==> src/rtl/control_unit.sv <==
// Multi-cycle accumulator CPU sequencer: fetch/decode/execute with
// per-state memory wait timeout and a sticky bus error.
module control_unit #(
  parameter int unsigned TIMEOUT = 15
) (
  input  logic       clock,
  input  logic       reset,
  input  logic [1:0] opcode,
  input  logic       start,
  input  logic       stop,
  input  logic       mem_ready,
  output logic       load_IR,
  output logic       load_acc,
  output logic       sel_alu,
  output logic       sel_bus,
  output logic       pass_add,
  output logic       ld_pc,
  output logic       clr_pc,
  output logic       inc_pc,
  output logic       ir_on_adr,
  output logic       pc_on_adr,
  output logic       rd_mem,
  output logic       wr_mem,
  output logic       bus_err,
  output logic [2:0] state_out
);

  localparam int unsigned CNT_W = $clog2(TIMEOUT + 1);

  typedef enum logic [2:0] {
    IDLE   = 3'd0,
    FETCH  = 3'd1,
    DECODE = 3'd2,
    EX_LDA = 3'd3,
    EX_ADD = 3'd4,
    EX_STA = 3'd5,
    ERROR  = 3'd6
  } state_t;

  state_t           state, state_next;
  logic [CNT_W-1:0] wait_cnt, wait_cnt_next;
  logic             bus_err_next;
  logic             mem_state;
  logic             timeout;
  logic             boundary;

  // State, wait counter and error flag registers
  always_ff @(posedge clock) begin
    if (reset) begin
      state    <= IDLE;
      wait_cnt <= '0;
      bus_err  <= 1'b0;
    end else begin
      state    <= state_next;
      wait_cnt <= wait_cnt_next;
      bus_err  <= bus_err_next;
    end
  end

  assign state_out = state;

  // Next state and datapath controls; completion strobes are Mealy on mem_ready
  always_comb begin
    state_next = state;
    load_IR    = 1'b0;
    load_acc   = 1'b0;
    sel_alu    = 1'b0;
    sel_bus    = 1'b0;
    pass_add   = 1'b0;
    ld_pc      = 1'b0;
    clr_pc     = 1'b0;
    inc_pc     = 1'b0;
    ir_on_adr  = 1'b0;
    pc_on_adr  = 1'b0;
    rd_mem     = 1'b0;
    wr_mem     = 1'b0;
    boundary   = 1'b0;
    mem_state  = (state == FETCH) || (state == EX_LDA) ||
                 (state == EX_ADD) || (state == EX_STA);
    timeout    = mem_state && !mem_ready && (wait_cnt == CNT_W'(TIMEOUT - 1));

    case (state)
      IDLE: begin
        clr_pc = 1'b1;
        if (start) state_next = FETCH;
      end
      FETCH: begin
        pc_on_adr = 1'b1;
        rd_mem    = 1'b1;
        sel_bus   = 1'b1;
        if (mem_ready) begin
          load_IR    = 1'b1;
          inc_pc     = 1'b1;
          state_next = DECODE;
        end
      end
      DECODE: begin
        case (opcode)
          2'b00:   state_next = EX_LDA;
          2'b10:   state_next = EX_ADD;
          2'b01:   state_next = EX_STA;
          default: begin
            ld_pc    = 1'b1;
            boundary = 1'b1;
          end
        endcase
      end
      EX_LDA: begin
        ir_on_adr = 1'b1;
        rd_mem    = 1'b1;
        sel_bus   = 1'b1;
        pass_add  = 1'b1;
        if (mem_ready) begin
          load_acc = 1'b1;
          boundary = 1'b1;
        end
      end
      EX_ADD: begin
        ir_on_adr = 1'b1;
        rd_mem    = 1'b1;
        sel_alu   = 1'b1;
        if (mem_ready) begin
          load_acc = 1'b1;
          boundary = 1'b1;
        end
      end
      EX_STA: begin
        ir_on_adr = 1'b1;
        wr_mem    = 1'b1;
        pass_add  = 1'b1;
        if (mem_ready) boundary = 1'b1;
      end
      ERROR: begin
        if (start) state_next = IDLE;
      end
      default: state_next = IDLE;
    endcase

    if (boundary) state_next = stop ? IDLE : FETCH;
    if (timeout)  state_next = ERROR;

    // Counter restarts on every state change and saturates instead of wrapping
    if ((state_next != state) || !mem_state) begin
      wait_cnt_next = '0;
    end else if (!mem_ready && (wait_cnt != CNT_W'(TIMEOUT))) begin
      wait_cnt_next = wait_cnt + CNT_W'(1);
    end else begin
      wait_cnt_next = wait_cnt;
    end

    bus_err_next = (state_next == ERROR);
  end

endmodule

==> config.mk <==
export PLATFORM = asap7
export DESIGN_NAME = control_unit
export DESIGN_NICKNAME = d
export VERILOG_FILES = /design/src/rtl/control_unit.sv
export SDC_FILE = /design/constraint.sdc
export NUM_CORES = 1
export LEC_CHECK = 0
export BUFFER_PORTS_ARGS = -buffer_cell BUFx2_ASAP7_75t_R
export CAP_MARGIN = 0
export CELL_PAD_IN_SITES_DETAIL_PLACEMENT = 0
export CELL_PAD_IN_SITES_GLOBAL_PLACEMENT = 1
export CORE_ASPECT_RATIO = 0.7
export CORE_MARGIN = 1.5
export CORE_UTILIZATION = 35
export CORNER = BC
export CTS_BUF_LIST = BUFx8_ASAP7_75t_R
export DETAILED_ROUTE_END_ITERATION = 7
export HOLD_SLACK_MARGIN = 12.0
export PLACE_DENSITY_LB_ADDON = 0.1
export SKIP_LAST_GASP = 1
export SYNTH_ARGS = -nofsm -noshare
export SYNTH_HDL_FRONTEND = slang
export SYNTH_SLANG_ARGS = --single-unit
==> constraint.sdc <==
# times in ps, capacitances in fF
create_clock -name clock -period 200 [get_ports clock]
set_clock_uncertainty 15 [all_clocks]
set_input_delay 40 -clock clock [delete_from_list [all_inputs] [get_ports clock]]
set_output_delay 40 -clock clock [all_outputs]
set_load 0.5 [all_outputs]
# --- Yosys cells after proc, flatten, opt, wreduce, memory -nomap -nowiden ---
# Cells that the tools add are included.
word_totals:
  regBits: 8
  latch_bits: 0
  ram_bits: 0
  mem_bits_ro: 0
  input_bits: 7
  out_inout_bits: 16
  elab_cells: 56
  mem_count: 0
classes:
  addsub: 1
  mul: 0
  div: 0
  order_cmp: 0
  eq_ne: 12
  shifts: 0
  n_mux: 22
  bitwise: 0
  reduce_logical: 18
ops:
  columns: ["op", "n"]
  rows:
  - ["2-to-1 mux 3 bit", 5]
  - ["one-hot mux 3 bit (5 select lines)", 1]
  - ["2-to-1 mux 1 bit", 14]
  - ["equality test 3 bit, second input constant", 4]
  - ["one-hot mux 3 bit (3 select lines)", 1]
  - ["OR reduction 3 bit", 3]
  - ["OR reduction 2 bit", 4]
  - ["equality test 3 x 2 -> 1 bit, second input constant", 2]
  - ["adder 4 x 1 -> 4 bit, second input constant", 1]
  - ["equality test 4 bit, second input constant", 1]
  - ["logical OR 1 bit", 4]
  - ["inequality test 4 bit, second input constant", 1]
  - ["equality test 3 x 1 -> 1 bit, second input constant", 1]
  - ["logical AND 1 bit", 3]
  - ["logical NOT 3 bit", 1]
  - ["inequality test 3 bit", 1]
  - ["equality test 2 x 1 -> 1 bit, second input constant", 1]
  - ["equality test 2 bit, second input constant", 1]
  - ["logical NOT 1 bit", 2]
  - ["logical NOT 2 bit", 1]
  - ["one-hot mux 1 bit (2 select lines)", 1]

# --- Logic depth before layout (Yosys ltp) ---
# Gate-level depths: netlist of run 1.
logic_depth:
  depth_word: 10
  mapped_depth: 8
  ltp_nobuf: 7

# --- Worst setup path before layout of run 1 ---
# Ideal clock, no wire load.
synth_path:
  kind: "register to register"
  startpoint: "reg state[1], in the netlist state_out[1]"
  endpoint: "reg wait_cnt[0]"
  setup_ps: 15.4
  t_arrival_ps: 182.1
  required_time_ps: 169.6
  setup_slack_ps: -12.5
  path_stages_with_launch: 7
  n_path_buf: 1
  synth_period_minus_slack_ps: 212.5
  cell_sequence: "DFFHQNx1 -> BUFx6f -> OR4x1 -> OA221x2 -> OAI21x1 -> XNOR2x1 -> AND4x2"
synth_via:
  elab_chain_cells: 10
  elab_cells_between_ends: 25
  cone_classes: "7 x eq/ne; 8 x mux; 10 x reduce/logical"
synth_rtl:
  columns: ["item", "line_no", "source"]
  rows:
  - ["start, declared", "40", "state_t state, state_next;"]
  - ["start signal, assigned", "54", "state <= state_next;"]
  - ["parallel branches: the longest is 8 deep, another holds one-hot mux 3 bit (5 select lines)", null, null]
  - ["logical OR 1 bit *", "143", "if ((state_next != state) || !mem_state) begin"]
  - ["OR reduction 2 bit (no source line) *", null, null]
  - ["end signal, assigned", "55", "wait_cnt <= wait_cnt_next;"]
  - ["end, declared", "41", "logic [CNT_W-1:0] wait_cnt, wait_cnt_next;"]
# Mark *: on every way between the ends.
# A chain may end at the register's enable or synchronous reset.

# --- Worst setup path in the final report of run 1 ---
layout_path:
  startpoint: "reg state[2], in the netlist state_out[2]"
  endpoint: "out load_acc"
layout_via:
  elab_chain_cells: 3
  elab_cells_between_ends: 4
  cone_classes: "2 x eq/ne; 1 x mux; 1 x reduce/logical"
layout_rtl:
  columns: ["item", "line_no", "source"]
  rows:
  - ["equality test 3 x 2 -> 1 bit / equality test 3 bit (equally long branches)", "82", "case (state)"]
  - ["OR reduction 2 bit (no source line) *", null, null]
  - ["2-to-1 mux 1 bit *", null, null]
  - ["end, declared", "13", "output logic load_acc,"]
# Every way passes the cells marked *; elsewhere a longest branch is shown, timed or not.

==> impl_results.md, run 1 <==
* Status: complete, but fails checks
* Violations in the final reports: setup timing
* List of cells traversed by the critical path: BUFx6f > INVx6 > BUFx6f > AND3x1 > AO21x1 > AND2x2 > BUFx3
* Areal power density over the cells at 19400 nW/um^2
* Post-route clock period utilization at 1.09
* Vias after detailed routing at 953
* Placement Rows at 16
* Post-synthesis cell area at 10.4 um^2
* Master cell of the clock root buffer: BUFx8_ASAP7_75t_R
* Clock buffers created by TritonCTS at 3
* M4 layer usage reported by global route at 0.0254
* Top-Level Pins at 23
* Slack of the worst reg-to-reg path at -10 ps
* Maximum clock path buffer count at 2
* Measured slew at the worst slew-check pin at 25.4 ps
* WP buf/inv at 4
* Count of distinct cell types in the synthesized netlist at 27
* Area occupied by multi-input gates at 6.71 um^2
* FF+latch area at 2.35 um^2
* Max-slew headroom at the worst pin at 0.921
* Final global-route overflow total at 0
* Initial detailed-routing violation count at 13
* Share of synthesized registers carrying an async set or reset at 0
* Die Outline Area at 71.8 um^2
* M2 demand-to-capacity share in global routing at 0.0966
* Min Hold Slack at 15.4 ps
* Fill count at 151
* TritonCTS clock tree: done
* Leading cell type in the layout, fill and taps excluded: BUFx3_ASAP7_75t_R
* Crit start category: register
* Clock latency on the worst-skew pair at 32 ps
* DR pass1 iterations at 2
* Final-report max-slew violation count at 0
* Fraction of M3 tracks used by global routing at 0.0791
* Gate count of the mapped netlist at 86
* Largest net degree at the start of global routing at 9
* Unrepaired setup endpoints after global routing: yes
* Final Hold Vio Count at 0
* Die Wd at 9.50 um
* Mapped Avg Cell Area at 0.121 um^2
* Layout cell share with drive strength beyond 1 at 0.634
* Number of H-tree levels at 1
* Number of antenna repair diodes at 0
* Total M3 wirelength after detailed routing at 96 um
* Worst-case vdd ir drop at 0.00353 V
* # clock sinks at 8
* Cell occurring most often along the worst timing path: BUFx6f_ASAP7_75t_R
* Layout overhead on the synthesized area at 56.7%
* Vias in the first global route at 885
* Post-Synthesis Net Count at 93
* Layer carrying the most global-route usage: M2
* Highest-count cells in the layout ignoring fill and taps: BUFx3_ASAP7_75t_R, BUFx2_ASAP7_75t_R, INVx1_ASAP7_75t_R
* Type of the most critical hold path: input port to register
* Delay of the slowest cell on the worst path at about 36 ps
* Post-Route Utilization at 0.580
* Number of endpoints failing setup at the final stage at 11
* Worst setup slack after layout at -17.7 ps
* Max FO, Critical Path at 4
* Data arrival time of the critical path at 163 ps
* M2 routed wirelength after detailed routing at 101 um
* Antenna-violating nets left at 0
* Warning count from the yosys run at 1
* Standard cell with the maximum stage delay on the critical path: DFFHQNx1_ASAP7_75t_R
* Initial core utilization at 0.370
* Die Y at 7.55 um
* HPWL Detailed at between 200 and 250 um
* Core ar. at 28.0 um^2
* Synth Register Bits at 8
* Nets at 150
* Critical path required time at 145 ps
* Total length of routed wires at 239 um
* Clock edge transition at the registers on the reported setup and hold paths at 8 ps
* Category of the worst setup path capture point: output port
* Per-cell via count in the routed design at 5.48
* Number of remaining DRC errors at 0
* Count of input and output buffers at 22
* Register area share after synthesis at 0.225
* RePlAce Congestion at between 0.4 and 0.5
* Setup slack at placement at -10.7 ps
* Highest Clock Rate at between 4000 and 5000 MHz
* Detailed-routed wire length on M4 at 30 um
* Design Power at 316 uW
* Final critical path time including I/O delays and setup at approximately 220 ps
* CP delay by family, top: buffers and inverters
* Total routing usage reported by global routing at 0.0434
* Number of violations of the max-capacitance limit at 0
* First-pass GRT wire length at 389 um
* Type of the setup path with the least slack: register to output port
* Synth Flop Type: DFFHQNx1_ASAP7_75t_R
* LEAKAGE at 13.0 nW
* Wire length per cell at between 1 and 1.5 um
## cell usage after synthesis, types with 2 or more instances
| library cell | instances | share of area |
|---|---|---|
| AND2x2_ASAP7_75t_R | 7 | 0.059 |
| OR4x1_ASAP7_75t_R | 2 | 0.020 |
| DFFHQNx1_ASAP7_75t_R | 8 | 0.23 |
| NAND2x1_ASAP7_75t_R | 5 | 0.042 |
| INVx1_ASAP7_75t_R | 8 | 0.034 |
| AND3x1_ASAP7_75t_R | 5 | 0.042 |
| OR2x2_ASAP7_75t_R | 2 | 0.017 |
| BUFx6f_ASAP7_75t_R | 4 | 0.056 |
| AOI211x1_ASAP7_75t_R | 3 | 0.051 |
| OR3x1_ASAP7_75t_R | 5 | 0.042 |
| NOR2x1_ASAP7_75t_R | 6 | 0.051 |
| AOI21x1_ASAP7_75t_R | 3 | 0.034 |
| OA211x2_ASAP7_75t_R | 2 | 0.023 |
| OA21x2_ASAP7_75t_R | 2 | 0.020 |
| AO21x1_ASAP7_75t_R | 6 | 0.051 |
| AND4x2_ASAP7_75t_R | 6 | 0.068 |
| INVx6_ASAP7_75t_R | 2 | 0.023 |
## cells by family after synthesis
kind of cell,share of synthesized area
AND/OR/NAND/NOR,0.378
XOR/XNOR,0.0323
flip-flops,0.225
AO/OA/AOI/OAI,0.225
buffers and inverters,0.139
## worst min-delay path, stage by stage
cell	delay, ps
BUFx2_ASAP7_75t_R	10
BUFx2_ASAP7_75t_R	15
AOI21x1_ASAP7_75t_R	7
## timing repair
action                                 4_1_cts  5_1_grt
pin swaps                                    6        1
endpoints found under the hold margin        2        0
hold buffers                                 1        0
gates resized for setup                      5        0
setup endpoints to repair                   12       13
setup buffers                               10        1
## per-stage QoR
step	cell area (um^2)	setup TNS, ps	cells
floorplan	10.4	-41.0	86
global placement	14.4	-34.5	158
detailed placement	14.4	-42.0	158
CTS	16.2	-108	173
global route	16.2	-153	174
finish	16.2	-109	174
## per-layer routing
metal / vias to the layer above / part of all wire
M7: - / 0
M5: 0 / 0.042
M4: 15 / 0.13
M1: 409 / -
M3: 62 / 0.40
M2: 467 / 0.42
M6: 0 / 0
## worst paths after layout
check,end,start,depth (start not counted)
setup / recovery,load_acc,state_out[2],7
hold reg to reg,wait_cnt[3],wait_cnt[3],3
setup reg to reg,wait_cnt[3],state_out[2],7
hold / removal,bus_err,reset,3
## area by class of cell
type	count	share of cell area
Multi-Input combinational cell	61	0.413
Tap cell	32	0.0575
Inverter	12	0.0485
Sequential cell	8	0.145
Clock inverter	1	0.00269
Clock buffer	3	0.0323
Timing Repair Buffer	57	0.302
## flip-flops by register name, summed over array words and instances, names as in the netlist
register / cells
bus_err: 1
state_out: 3
wait_cnt: 4
## power by group
part | switching, mW | internal [mW]
clock network | 0.0254 | 0.0687
logic | 0.0670 | 0.0840
registers | 0.00273 | 0.0681
total | 0.0951 | 0.221
Note: power is estimated with default switching activity, not from simulation.
==> run 2: changes to the inputs <==
==> constraint.sdc (replaced) <==
# times in ps, capacitances in fF
create_clock -name clock -period 270 [get_ports clock]
set_clock_uncertainty 15 [all_clocks]
set_input_delay 54 -clock clock [delete_from_list [all_inputs] [get_ports clock]]
set_output_delay 54 -clock clock [all_outputs]
set_load 0.5 [all_outputs]
==> run 2 against run 1 <==
  * Combinational power down 50%
  * Flip-flop and latch count unchanged
  * Non-clock buffer count down 33
  * Worst setup slack better by 28 ps
  * Critical endpoint unchanged
  * The flow now finishes without violations
  * Critical path depth down 2
==> impl_results.md, run 2 (synthesized netlist as in run 1, its figures left out) <==
* Status: finished, final reports clean
* WP buf/inv at 2
* WHS Endpoint: bus_err
* Die Outline Area at 71.8 um^2
* Die Y at ~7.6 um
* Critical path required time at 201 ps
* Share of total power in combinational logic at 0.373
* Final global-route overflow total at 0
* Core ar. at 28.0 um^2
* Total length of routed wires at 218 um
* Type of the setup path with the least slack: register to output port
* Clock edge transition at the registers on the reported setup and hold paths at 8 ps
* Setup Total Neg Slack at 0 ps
* Placed cell count at 137
* Category of the worst setup path capture point: output port
* Measured slew at the worst slew-check pin at between 80 and 90 ps
* Number of antenna repair diodes at 0
* # clock sinks at 8
* Max-slew headroom at the worst pin at 0.734
* First-pass GRT wire length at 358 um
* LEAKAGE at 8.34 nW
* Setup slack at placement at 41.7 ps
* Vias after detailed routing at 805
* Per-cell via count in the routed design at 5.75
* Standard cell with the maximum stage delay on the critical path: DFFHQNx1_ASAP7_75t_R
* Final critical path time including I/O delays and setup at around 260 ps
* RePlAce Congestion at 0.461
* Reg-to-Reg Start: state_out[2]
* Hold bufs inserted after CTS at 0
* Final Hold Vio Count at 0
* Top-Level Pins at 23
* TritonCTS clock tree: done
* Data arrival time of the critical path at 191 ps
* Worst reg-to-reg path cell count at 6
* Fraction of power spent switching nets at 0.306
* Maximum clock path buffer count at 2
* Highest-count cells in the layout ignoring fill and taps: BUFx2_ASAP7_75t_R, INVx1_ASAP7_75t_R, DFFHQNx1_ASAP7_75t_R
* Area occupied by multi-input gates at 6.59 um^2
* Final-report max-slew violation count at 0
* Number of violations of the max-capacitance limit at 0
* Total routing usage reported by global routing at 0.0380
* Cell-internal power at 140 uW
* HPWL Detailed at about 180 um
* Clock Power Share at 0.331
* Final Cell Area at 12.9 um^2
* Layout cell share with drive strength beyond 1 at 0.500
* Placement Cell Area at 12.4 um^2
* Leading cell type in the layout, fill and taps excluded: BUFx2_ASAP7_75t_R
* Max FO, Critical Path at 10
* Delay of the slowest cell on the worst path at ~68 ps
* Die Wd at between 9 and 10 um
* Number of flip-flops in the largest register at 4
* Clock buffers created by TritonCTS at 3
* Areal power density over the cells at 15500 nW/um^2
* Unrepaired setup endpoints after global routing: no
* Largest net degree at the start of global routing at 12
* Total of cells resized after clock tree synthesis at 0
* CP delay by family, top: flip-flops
* FF+latch area at 2.33 um^2
* Layout overhead on the synthesized area at 24.9%
* End of the worst register-to-register path: wait_cnt[3]
* Sequential cell fraction of total power at 0.296
* Total M3 wirelength after detailed routing at roughly 86 um
* Slack of the worst reg-to-reg path at 43 ps
* Type of the most critical hold path: input port to register
* List of cells traversed by the critical path: NAND2x1 > INVx2 > AO21x1 > AND2x2 > BUFx2
* Clock latency on the worst-skew pair at 32 ps
* Post-CTS setup-driven buffer insertion count at 0
* Initial core utilization at 0.370
* Crit start category: register
* Fill count at 165
* Highest Clock Rate at 3850 MHz
* Start point of the critical path: state_out[2]
* Placement Rows at 16
* DR pass1 iterations at 2
* Antenna-violating nets left at 0
* Hold wc startpoint: reset
* Initial detailed-routing violation count at 23
* Count of input and output buffers at 22
* Post-route clock period utilization at 0.962
* Number of remaining DRC errors at 0
* Wire length per cell at 1.56 um
* Hold Path Depth at 2
* M2 routed wirelength after detailed routing at 102 um
* Vias in the first global route at 787
* Worst setup slack after layout at 10.2 ps
* Number of endpoints failing setup at the final stage at 0
* P_sw at 61.5 uW
* Detailed-routed wire length on M4 at 18 um
* Worst-case vdd ir drop at roughly 0.0036 V
* Number of H-tree levels at 1
* Master cell of the clock root buffer: BUFx8_ASAP7_75t_R
* Most flop-heavy register: wait_cnt
* Nets at approximately 120
* Fin cells at 140
==> run 2: cell types whose count changed in the layout (fill, tap and decap cells not counted) <==
| cell | delta |
|---|---|
| NAND2x1_ASAP7_75t_R | +2 |
| NAND2x2_ASAP7_75t_R | -2 |
| BUFx6f_ASAP7_75t_R | -4 |
| DFFHQNx2_ASAP7_75t_R | -1 |
| INVx1_ASAP7_75t_R | -1 |
| BUFx3_ASAP7_75t_R | -29 |
| DFFHQNx1_ASAP7_75t_R | +1 |
==> run 2: area by class of cell <==
| cell class | count | area share |
|---|---|---|
| flip-flops and latches | 8 | 0.180 |
| well taps | 32 | 0.0721 |
| clock buffers | 3 | 0.0405 |
| repair buffers | 24 | 0.137 |
| multi-input cells | 61 | 0.509 |
| inverters | 12 | 0.0608 |
==> run 2: worst max-delay path by stage <==
stage | end | slack [ps] | depth (start not counted)
6_report | load_acc | 10 | 5
5_1_grt | load_acc | 5 | 5
4_1_cts | load_acc | 10 | 5
3_5_place_dp | wait_cnt[1] | 42 | 6
3_3_place_gp | wait_cnt[0] | 43 | 6
2_1_floorplan | wait_cnt[0] | 57 | 6
==> run 2: routing by layer <==
metal,GRT usage,vias to the layer above,part of all wire
M5,0.0112,0,0.046
M6,0,0,0
M1,-,341,-
M4,0.0185,11,0.083
M7,0,-,0
M2,0.0909,420,0.47
M3,0.0660,33,0.39
==> run 2: power by group through the flow <==
stage,logic (mW),registers [mW],clock network (mW)
after floorplan,0.0649,0.0543,0
after global placement,0.0760,0.0606,0
after detailed placement,0.0757,0.0604,0
after CTS,0.0761,0.0595,0.0669
after global routing,0.0789,0.0598,0.0681
final,0.0751,0.0595,0.0665
==> run 2: per-stage QoR <==
stage                     utilization  hold WS [ps]  total power [mW]
final                           0.463          18.0             0.201
after global routing            0.463          19.2             0.207
after CTS                       0.463          18.1             0.202
after detailed placement        0.444          39.9             0.136
after global placement          0.444          41.1             0.137
after floorplan                     -          33.7             0.119
